--- src/rtl/n64_pkg.sv ---
// n64_pkg
// Shared definitions for the N64/GC one-wire link (receiver and transmitter).
//   - Timing constants in sys_clk cycles for a 50 MHz clock (ONE_US = 50).
//   - Default receiver thresholds derived from those constants.
//   - Receiver state enum and stop-type encodings.
//   - Saturating byte-counter increment helper.
package n64_pkg;

    localparam int unsigned ONE_US   = 50;
    localparam int unsigned TWO_US   = 2 * ONE_US;
    localparam int unsigned THREE_US = 3 * ONE_US;
    localparam int unsigned FOUR_US  = 4 * ONE_US;

    // Receiver defaults. BIT_SPLIT sits midway between the 1 us and 3 us lows;
    // STOP_SPLIT sits midway between the 1 us and 2 us stop lows.
    localparam int unsigned GLITCH_MIN_DEF   = 10;
    localparam int unsigned BIT_SPLIT_DEF    = TWO_US;
    localparam int unsigned STOP_SPLIT_DEF   = (ONE_US + TWO_US) / 2;
    localparam int unsigned MAX_LOW_DEF      = FOUR_US + ONE_US;
    localparam int unsigned IDLE_TIMEOUT_DEF = FOUR_US + ONE_US;
    localparam int unsigned CNT_W_DEF        = 9;

    typedef enum logic [1:0] {
        RX_IDLE  = 2'd0,
        RX_LOW   = 2'd1,
        RX_HIGH  = 2'd2,
        RX_DRAIN = 2'd3
    } rx_state_e;

    localparam logic STOP_CONSOLE    = 1'b0;
    localparam logic STOP_CONTROLLER = 1'b1;

    function automatic logic [5:0] byte_cnt_inc(input logic [5:0] v);
        return (v == 6'd63) ? v : v + 6'd1;
    endfunction

endpackage

--- src/rtl/n64_line_sync.sv ---
// n64_line_sync
// Two-flop synchronizer for the asynchronous data line plus edge pulses on
// the synchronized value. Flops preset to 1 so the idle (high) line produces
// no spurious edge after reset.
//   clk_i    in   system clock
//   rst_n_i  in   asynchronous active-low reset
//   line_i   in   raw asynchronous line
//   line_o   out  synchronized line level
//   rise_o   out  1-cycle pulse, synchronized line went 0 -> 1
//   fall_o   out  1-cycle pulse, synchronized line went 1 -> 0
module n64_line_sync (
    input  logic clk_i,
    input  logic rst_n_i,
    input  logic line_i,
    output logic line_o,
    output logic rise_o,
    output logic fall_o
);

    logic [1:0] sync_q;
    logic       prev_q;

    always_ff @(posedge clk_i or negedge rst_n_i) begin
        if (!rst_n_i) begin
            sync_q <= 2'b11;
            prev_q <= 1'b1;
        end else begin
            sync_q <= {sync_q[0], line_i};
            prev_q <= sync_q[1];
        end
    end

    assign line_o = sync_q[1];
    assign rise_o = sync_q[1] & ~prev_q;
    assign fall_o = ~sync_q[1] & prev_q;

endmodule

--- src/rtl/n64_receive_frame.sv ---
// n64_receive_frame
// Receive side of the N64/GC one-wire link. Measures each low pulse on the
// synchronized line, decodes data bits and the stop bit, assembles MSB-first
// bytes and reports frame completion or faults.
//   sys_clk_i      in   system clock (50 MHz)
//   rst_n_i        in   asynchronous active-low reset
//   enable_i       in   receiver armed; low forces IDLE
//   n64d_in_i      in   raw data line (asynchronous)
//   rx_byte_o      out  last completed byte, held
//   byte_valid_o   out  1-cycle pulse when rx_byte_o updates
//   frame_done_o   out  1-cycle pulse at end of a good frame
//   frame_bytes_o  out  byte count of last good frame (saturates at 63)
//   stop_type_o    out  1 = controller stop, 0 = console stop
//   frame_error_o  out  1-cycle pulse on a line or framing fault
//
// state    | meaning
// ---------+----------------------------------------------------------------
// RX_IDLE  | no frame in progress, waiting for the first falling edge
// RX_LOW   | line low, measuring pulse width in cnt_q
// RX_HIGH  | line high after a valid pulse, counting toward end-of-frame
// RX_DRAIN | after a fault, waiting for the line to stay high long enough
module n64_receive_frame
    import n64_pkg::*;
#(
    parameter int unsigned GLITCH_MIN   = GLITCH_MIN_DEF,
    parameter int unsigned BIT_SPLIT    = BIT_SPLIT_DEF,
    parameter int unsigned STOP_SPLIT   = STOP_SPLIT_DEF,
    parameter int unsigned MAX_LOW      = MAX_LOW_DEF,
    parameter int unsigned IDLE_TIMEOUT = IDLE_TIMEOUT_DEF,
    parameter int unsigned CNT_W        = CNT_W_DEF
) (
    input  logic       sys_clk_i,
    input  logic       rst_n_i,
    input  logic       enable_i,
    input  logic       n64d_in_i,
    output logic [7:0] rx_byte_o,
    output logic       byte_valid_o,
    output logic       frame_done_o,
    output logic [5:0] frame_bytes_o,
    output logic       stop_type_o,
    output logic       frame_error_o
);

    localparam logic [CNT_W-1:0] CNT_ONE    = CNT_W'(1);
    localparam logic [CNT_W-1:0] GLITCH_C   = CNT_W'(GLITCH_MIN);
    localparam logic [CNT_W-1:0] BIT_C      = CNT_W'(BIT_SPLIT);
    localparam logic [CNT_W-1:0] STOP_C     = CNT_W'(STOP_SPLIT);
    localparam logic [CNT_W-1:0] MAX_LOW_C  = CNT_W'(MAX_LOW);
    localparam logic [CNT_W-1:0] IDLE_C     = CNT_W'(IDLE_TIMEOUT);
    localparam logic [CNT_W-1:0] IDLE_M1_C  = CNT_W'(IDLE_TIMEOUT - 1);

    logic line_s, rise_s, fall_s;

    n64_line_sync u_sync (
        .clk_i   (sys_clk_i),
        .rst_n_i (rst_n_i),
        .line_i  (n64d_in_i),
        .line_o  (line_s),
        .rise_o  (rise_s),
        .fall_o  (fall_s)
    );

    rx_state_e        state_q, state_d;
    rx_state_e        resume_q, resume_d;
    logic [CNT_W-1:0] cnt_q, cnt_d;
    logic [CNT_W-1:0] cnt_save_q, cnt_save_d;
    logic [7:0]       shift_q, shift_d;
    logic [2:0]       bit_cnt_q, bit_cnt_d;
    logic [5:0]       byte_cnt_q, byte_cnt_d;
    logic             pend_bit_q, pend_bit_d;
    logic             pend_stop_q, pend_stop_d;
    logic             pend_valid_q, pend_valid_d;
    logic [7:0]       rx_byte_q, rx_byte_d;
    logic             byte_valid_q, byte_valid_d;
    logic             frame_done_q, frame_done_d;
    logic [5:0]       frame_bytes_q, frame_bytes_d;
    logic             stop_type_q, stop_type_d;
    logic             frame_error_q, frame_error_d;

    always_ff @(posedge sys_clk_i or negedge rst_n_i) begin
        if (!rst_n_i) begin
            state_q       <= RX_IDLE;
            resume_q      <= RX_IDLE;
            cnt_q         <= '0;
            cnt_save_q    <= '0;
            shift_q       <= '0;
            bit_cnt_q     <= '0;
            byte_cnt_q    <= '0;
            pend_bit_q    <= 1'b0;
            pend_stop_q   <= 1'b0;
            pend_valid_q  <= 1'b0;
            rx_byte_q     <= '0;
            byte_valid_q  <= 1'b0;
            frame_done_q  <= 1'b0;
            frame_bytes_q <= '0;
            stop_type_q   <= 1'b0;
            frame_error_q <= 1'b0;
        end else begin
            state_q       <= state_d;
            resume_q      <= resume_d;
            cnt_q         <= cnt_d;
            cnt_save_q    <= cnt_save_d;
            shift_q       <= shift_d;
            bit_cnt_q     <= bit_cnt_d;
            byte_cnt_q    <= byte_cnt_d;
            pend_bit_q    <= pend_bit_d;
            pend_stop_q   <= pend_stop_d;
            pend_valid_q  <= pend_valid_d;
            rx_byte_q     <= rx_byte_d;
            byte_valid_q  <= byte_valid_d;
            frame_done_q  <= frame_done_d;
            frame_bytes_q <= frame_bytes_d;
            stop_type_q   <= stop_type_d;
            frame_error_q <= frame_error_d;
        end
    end

    always_comb begin
        state_d       = state_q;
        resume_d      = resume_q;
        cnt_d         = cnt_q;
        cnt_save_d    = cnt_save_q;
        shift_d       = shift_q;
        bit_cnt_d     = bit_cnt_q;
        byte_cnt_d    = byte_cnt_q;
        pend_bit_d    = pend_bit_q;
        pend_stop_d   = pend_stop_q;
        pend_valid_d  = pend_valid_q;
        rx_byte_d     = rx_byte_q;
        byte_valid_d  = 1'b0;
        frame_done_d  = 1'b0;
        frame_bytes_d = frame_bytes_q;
        stop_type_d   = stop_type_q;
        frame_error_d = 1'b0;

        if (!enable_i) begin
            state_d      = RX_IDLE;
            cnt_d        = '0;
            bit_cnt_d    = '0;
            byte_cnt_d   = '0;
            pend_valid_d = 1'b0;
        end else begin
            case (state_q)
                RX_IDLE: begin
                    if (fall_s) begin
                        state_d      = RX_LOW;
                        resume_d     = RX_IDLE;
                        cnt_d        = CNT_ONE;
                        cnt_save_d   = '0;
                        bit_cnt_d    = '0;
                        byte_cnt_d   = '0;
                        pend_valid_d = 1'b0;
                    end
                end

                RX_LOW: begin
                    if (cnt_q >= MAX_LOW_C) begin
                        frame_error_d = 1'b1;
                        state_d       = RX_DRAIN;
                        cnt_d         = '0;
                    end else if (rise_s) begin
                        if (cnt_q < GLITCH_C) begin
                            // Glitch: resume as if it never happened; the high
                            // time keeps accumulating across the glitch.
                            state_d = resume_q;
                            cnt_d   = cnt_save_q + cnt_q;
                        end else begin
                            pend_bit_d   = (cnt_q < BIT_C);
                            pend_stop_d  = (cnt_q >= STOP_C);
                            pend_valid_d = 1'b1;
                            state_d      = RX_HIGH;
                            cnt_d        = '0;
                        end
                    end else begin
                        cnt_d = cnt_q + CNT_ONE;
                    end
                end

                RX_HIGH: begin
                    if (fall_s) begin
                        // A further falling edge proves the pending bit was
                        // data, not stop. pend_valid guards against a second
                        // commit when a glitch returns us here.
                        if (pend_valid_q) begin
                            shift_d      = {shift_q[6:0], pend_bit_q};
                            bit_cnt_d    = bit_cnt_q + 3'd1;
                            pend_valid_d = 1'b0;
                            if (bit_cnt_q == 3'd7) begin
                                rx_byte_d    = {shift_q[6:0], pend_bit_q};
                                byte_valid_d = 1'b1;
                                byte_cnt_d   = byte_cnt_inc(byte_cnt_q);
                            end
                        end
                        state_d    = RX_LOW;
                        resume_d   = RX_HIGH;
                        cnt_save_d = cnt_q;
                        cnt_d      = CNT_ONE;
                    end else if (cnt_q >= IDLE_C) begin
                        if (bit_cnt_q == 3'd0 && byte_cnt_q != 6'd0) begin
                            frame_done_d  = 1'b1;
                            frame_bytes_d = byte_cnt_q;
                            stop_type_d   = pend_stop_q;
                        end else begin
                            frame_error_d = 1'b1;
                        end
                        state_d      = RX_IDLE;
                        cnt_d        = '0;
                        pend_valid_d = 1'b0;
                    end else begin
                        cnt_d = cnt_q + CNT_ONE;
                    end
                end

                RX_DRAIN: begin
                    // Exit one count early so a falling edge arriving right
                    // after a full IDLE_TIMEOUT of high is seen from IDLE.
                    if (!line_s) begin
                        cnt_d = '0;
                    end else if (cnt_q >= IDLE_M1_C) begin
                        state_d = RX_IDLE;
                        cnt_d   = '0;
                    end else begin
                        cnt_d = cnt_q + CNT_ONE;
                    end
                end

                default: begin
                    state_d = RX_IDLE;
                    cnt_d   = '0;
                end
            endcase
        end
    end

    assign rx_byte_o     = rx_byte_q;
    assign byte_valid_o  = byte_valid_q;
    assign frame_done_o  = frame_done_q;
    assign frame_bytes_o = frame_bytes_q;
    assign stop_type_o   = stop_type_q;
    assign frame_error_o = frame_error_q;

endmodule
--- config.mk ---
export PLATFORM = asap7
export DESIGN_NAME = n64_receive_frame
export DESIGN_NICKNAME = d
export VERILOG_FILES = /design/src/rtl/n64_pkg.sv /design/src/rtl/n64_line_sync.sv /design/src/rtl/n64_receive_frame.sv
export SDC_FILE = /design/constraint.sdc
export NUM_CORES = 1
export LEC_CHECK = 0
export BUFFER_PORTS_ARGS = -buffer_cell BUFx2_ASAP7_75t_R
export CAP_MARGIN = 25
export CORE_MARGIN = 1
export CORE_UTILIZATION = 38
export CORNER = BC
export CTS_BUF_LIST = BUFx8_ASAP7_75t_R BUFx16f_ASAP7_75t_R
export CTS_CLUSTER_DIAMETER = 50
export DETAILED_ROUTE_END_ITERATION = 16
export HOLD_SLACK_MARGIN = 12.0
export PLACE_DENSITY_LB_ADDON = 0.25
export SKIP_CTS_REPAIR_TIMING = 1
export SLEW_MARGIN = 20
export SYNTH_ARGS = -nofsm -noshare
export SYNTH_HDL_FRONTEND = slang
export SYNTH_HIERARCHICAL = 1
export SYNTH_MINIMUM_KEEP_SIZE = 0
export SYNTH_SLANG_ARGS = --single-unit
--- constraint.sdc ---
# times in ps, capacitances in fF
create_clock -name sys_clk_i -period 280 [get_ports sys_clk_i]
set_input_delay 42 -clock sys_clk_i [delete_from_list [all_inputs] [get_ports sys_clk_i]]
set_output_delay 42 -clock sys_clk_i [all_outputs]
set_load 0.5 [all_outputs]
==> out/metrics.yaml <==
multi_input_area_um2: 26.1
finalCriticalPeriod_ps: 244
r2r_cells: 8
ir_worst_vdd_uv: 3650
fin_nets: 449
synth.top_cell.area_share_pct: 42.7
track_usage_pct: 6.06
hold_ws_ps: 13.0
cp-startpoint: "cnt_q[1]$_DFFE_PN0P_"
avgSynthCellArea_um2: 0.146
path_class: "register to register"
clk_latency_ps: 40
die_x_um: 13.9
start_util_pct: 39.2
max_slew_margin_pct: 66.6
cts_sinks: 61
grt_pass1_wl_mm: 1.51
numCtsBuffers: 9
routedWlPerCell_um: 1.70
design_area_um2: 61.3
synth_cell_type_count: 44
cts_tree: "built"
crit_required_ps: 306
worstHoldPathType: "input pin to async pin"
syn_area_um2: 54.1
netlist_instances: 371
die_y_um: 13.9
place.gp.congestion: 0.559
pin_count: 22
core_region_area_um2: 138
synth.area.top_cells: "DFFASRHQNx1 43%, OA21x2 5.3%, NAND2x1 4.5%, XNOR2x2 3.6%, INVx1 3.4%"
fillerInstances: 688
grt_setup_unrepaired: "false"
seq_area_frac_synth_pct: 42.7
timing.rr.end: "cnt_q[8]$_DFFE_PN0P_"
drive_gt1_share_pct: 31.3
syn_to_final_growth_pct: 13.2
cp-start-kind: "register"
yosys.area.top_type: "DFFASRHQNx1"
hold_viol: 0
wl_um: 908
r2r-start: "cnt_q[1]$_DFFE_PN0P_"
p_leak_nw: 32.2
post-place-ws_ps: 37.2
power.density_nw_per_um2: 13800
ant_nets: 0
m3_wirelength_um: 440
n_antenna_cell: 0
ys_ff_latch: 61
critPathCaptureType: "register"
final_cells: 534
clk_pin_slew_ps: 11
crit_path_max_fanout: 9
setup_viol: 0
fin_crit_sh_pct: 87.1
routed-wl-m4_um: 71
finalMaxSlewViolations: 0
r2r_slack_ps: 36
drt-vias-per-instance: 6.53
cts-root-buf: "BUFx8"
crit_path_end: "cnt_q[8]$_DFFE_PN0P_"
dieArea_um2: 194
ys_async_sr_fraction_pct: 100
dp.cells: 517
ys.flop_type: "DFFASRHQNx1"
setup_ws_ps: 36.1
grt_pass1_vias: 3191
ys_warn_count: 33
worstPathArrival_ps: 270
port_buffers: 21
final_cell_mix: "61 x DFFASRHQNx1, 61 x TIEHIx1, 42 x INVx1"
clock_skew_ps: 2.07
fp-row-count: 43
place_area_um2: 58.8
m2Wirelength_um: 371
grt_max_degree: 35
initialDrtViolationCount: 64
cts_max_path_buffers: 2
drt-pass1-iter-count: 4
overflow: 0
seqCellArea_um2: 23.1
max_cap_viol_count: 0
worstMarginPinSlew_ps: 107
status: "complete, no violations"
fmax_ghz: 4.10
tns_ps: 0
hpwl_um: 640
vias: 3487
h-tree-depth: 3
remaining_drc_errors: 0
==> sequential cells by signal, summed over array words and instances, names as in the netlist <==
register       flops
shift_q            7
pend_valid_q       1
bit_cnt_q          3
u_sync/prev_q      1
frame_done_o       1
rx_byte_o          8
frame_bytes_o      6
frame_error_o      1
u_sync/sync_q      2
pend_bit_q         1
cnt_save_q         9
pend_stop_q        1
resume_q           1
stop_type_o        1
state_q            2
byte_cnt_q         6
cnt_q              9
byte_valid_o       1
==> metrics by stage <==
step           total power [mW]  util, %
6_report                  0.845     44.4
5_1_grt                   0.875     44.4
3_5_place_dp              0.519     42.6
2_1_floorplan             0.521        -
3_3_place_gp              0.518     42.6
4_1_cts                   0.849     44.3
==> layout make-up <==
class / instances / area share (%)
Tie cell: 61 / 4.35
Tap cell: 86 / 4.09
Inverter: 43 / 3.14
Timing Repair Buffer: 33 / 4.26
Clock buffer: 12 / 3.43
Sequential cell: 61 / 37.7
Clock inverter: 3 / 0.381
Multi-Input combinational cell: 235 / 42.6
==> worst max-delay path, cell delays in order, from the launching register on <==
cell	delay [ps]
DFFASRHQNx1	62
INVx1	23
FAx1	28
MAJx2	25
OAI22x1	11
AO222x2	31
NAND2x1	11
XNOR2x2	21
AO32x1	17
==> power breakdown <==
group	internal [mW]	switching, mW
Combinational	0.0992	0.117
Sequential	0.255	0.0455
Clock	0.198	0.131
Total	0.552	0.293
==> worst min-delay path by stage <==
stage | startpoint | endpoint | slack, ps | cells past startpoint
after global routing | rst_n_i | frame_bytes_o[1]$_DFFE_PN0P_ | 14 | 1
after CTS | n64d_in_i | u_sync/sync_q[0]$_DFF_PN1_ | -0.5 | 1
after global placement | u_sync/sync_q[0]$_DFF_PN1_ | u_sync/sync_q[1]$_DFF_PN1_ | 31 | 1
final | rst_n_i | frame_done_o$_DFF_PN0_ | 13 | 1
after floorplan | rst_n_i | u_sync/prev_q$_DFF_PN1_ | 16 | 0
after detailed placement | u_sync/sync_q[0]$_DFF_PN1_ | u_sync/sync_q[1]$_DFF_PN1_ | 32 | 1
==> kinds of logic after synthesis <==
group	synth area share, %
fa+ha+maj	1.10
simple gates	17.5
flops	42.7
buf+inv	8.86
other cells	0.162
xor+xnor	4.45
compound gates	25.2
==> per-layer routing <==
metal  vias up  GRT usage, %  part of all wire, %
M1        1358             -                    -
M2        1954          13.6                   41
M3         151          11.6                   48
M4          24          2.73                  7.8
M5           0          1.90                  2.8
M6           0             0                    0
M7           -             0                    0
==> cell usage after synthesis (6+ instances only) <==
master       count
AND3x1          12
OA21x2          28
XNOR2x2         12
AND2x2          18
AO32x1          10
DFFASRHQNx1     61
AOI21x1         10
OAI21x1         14
AO22x2           6
AO21x1          16
INVx1           42
BUFx2           19
OR3x1           12
OAI22x1         10
NAND2x1         28
NOR2x1           6
AND4x1           7
OR2x2            9
Power figures use the tool's default switching activity.
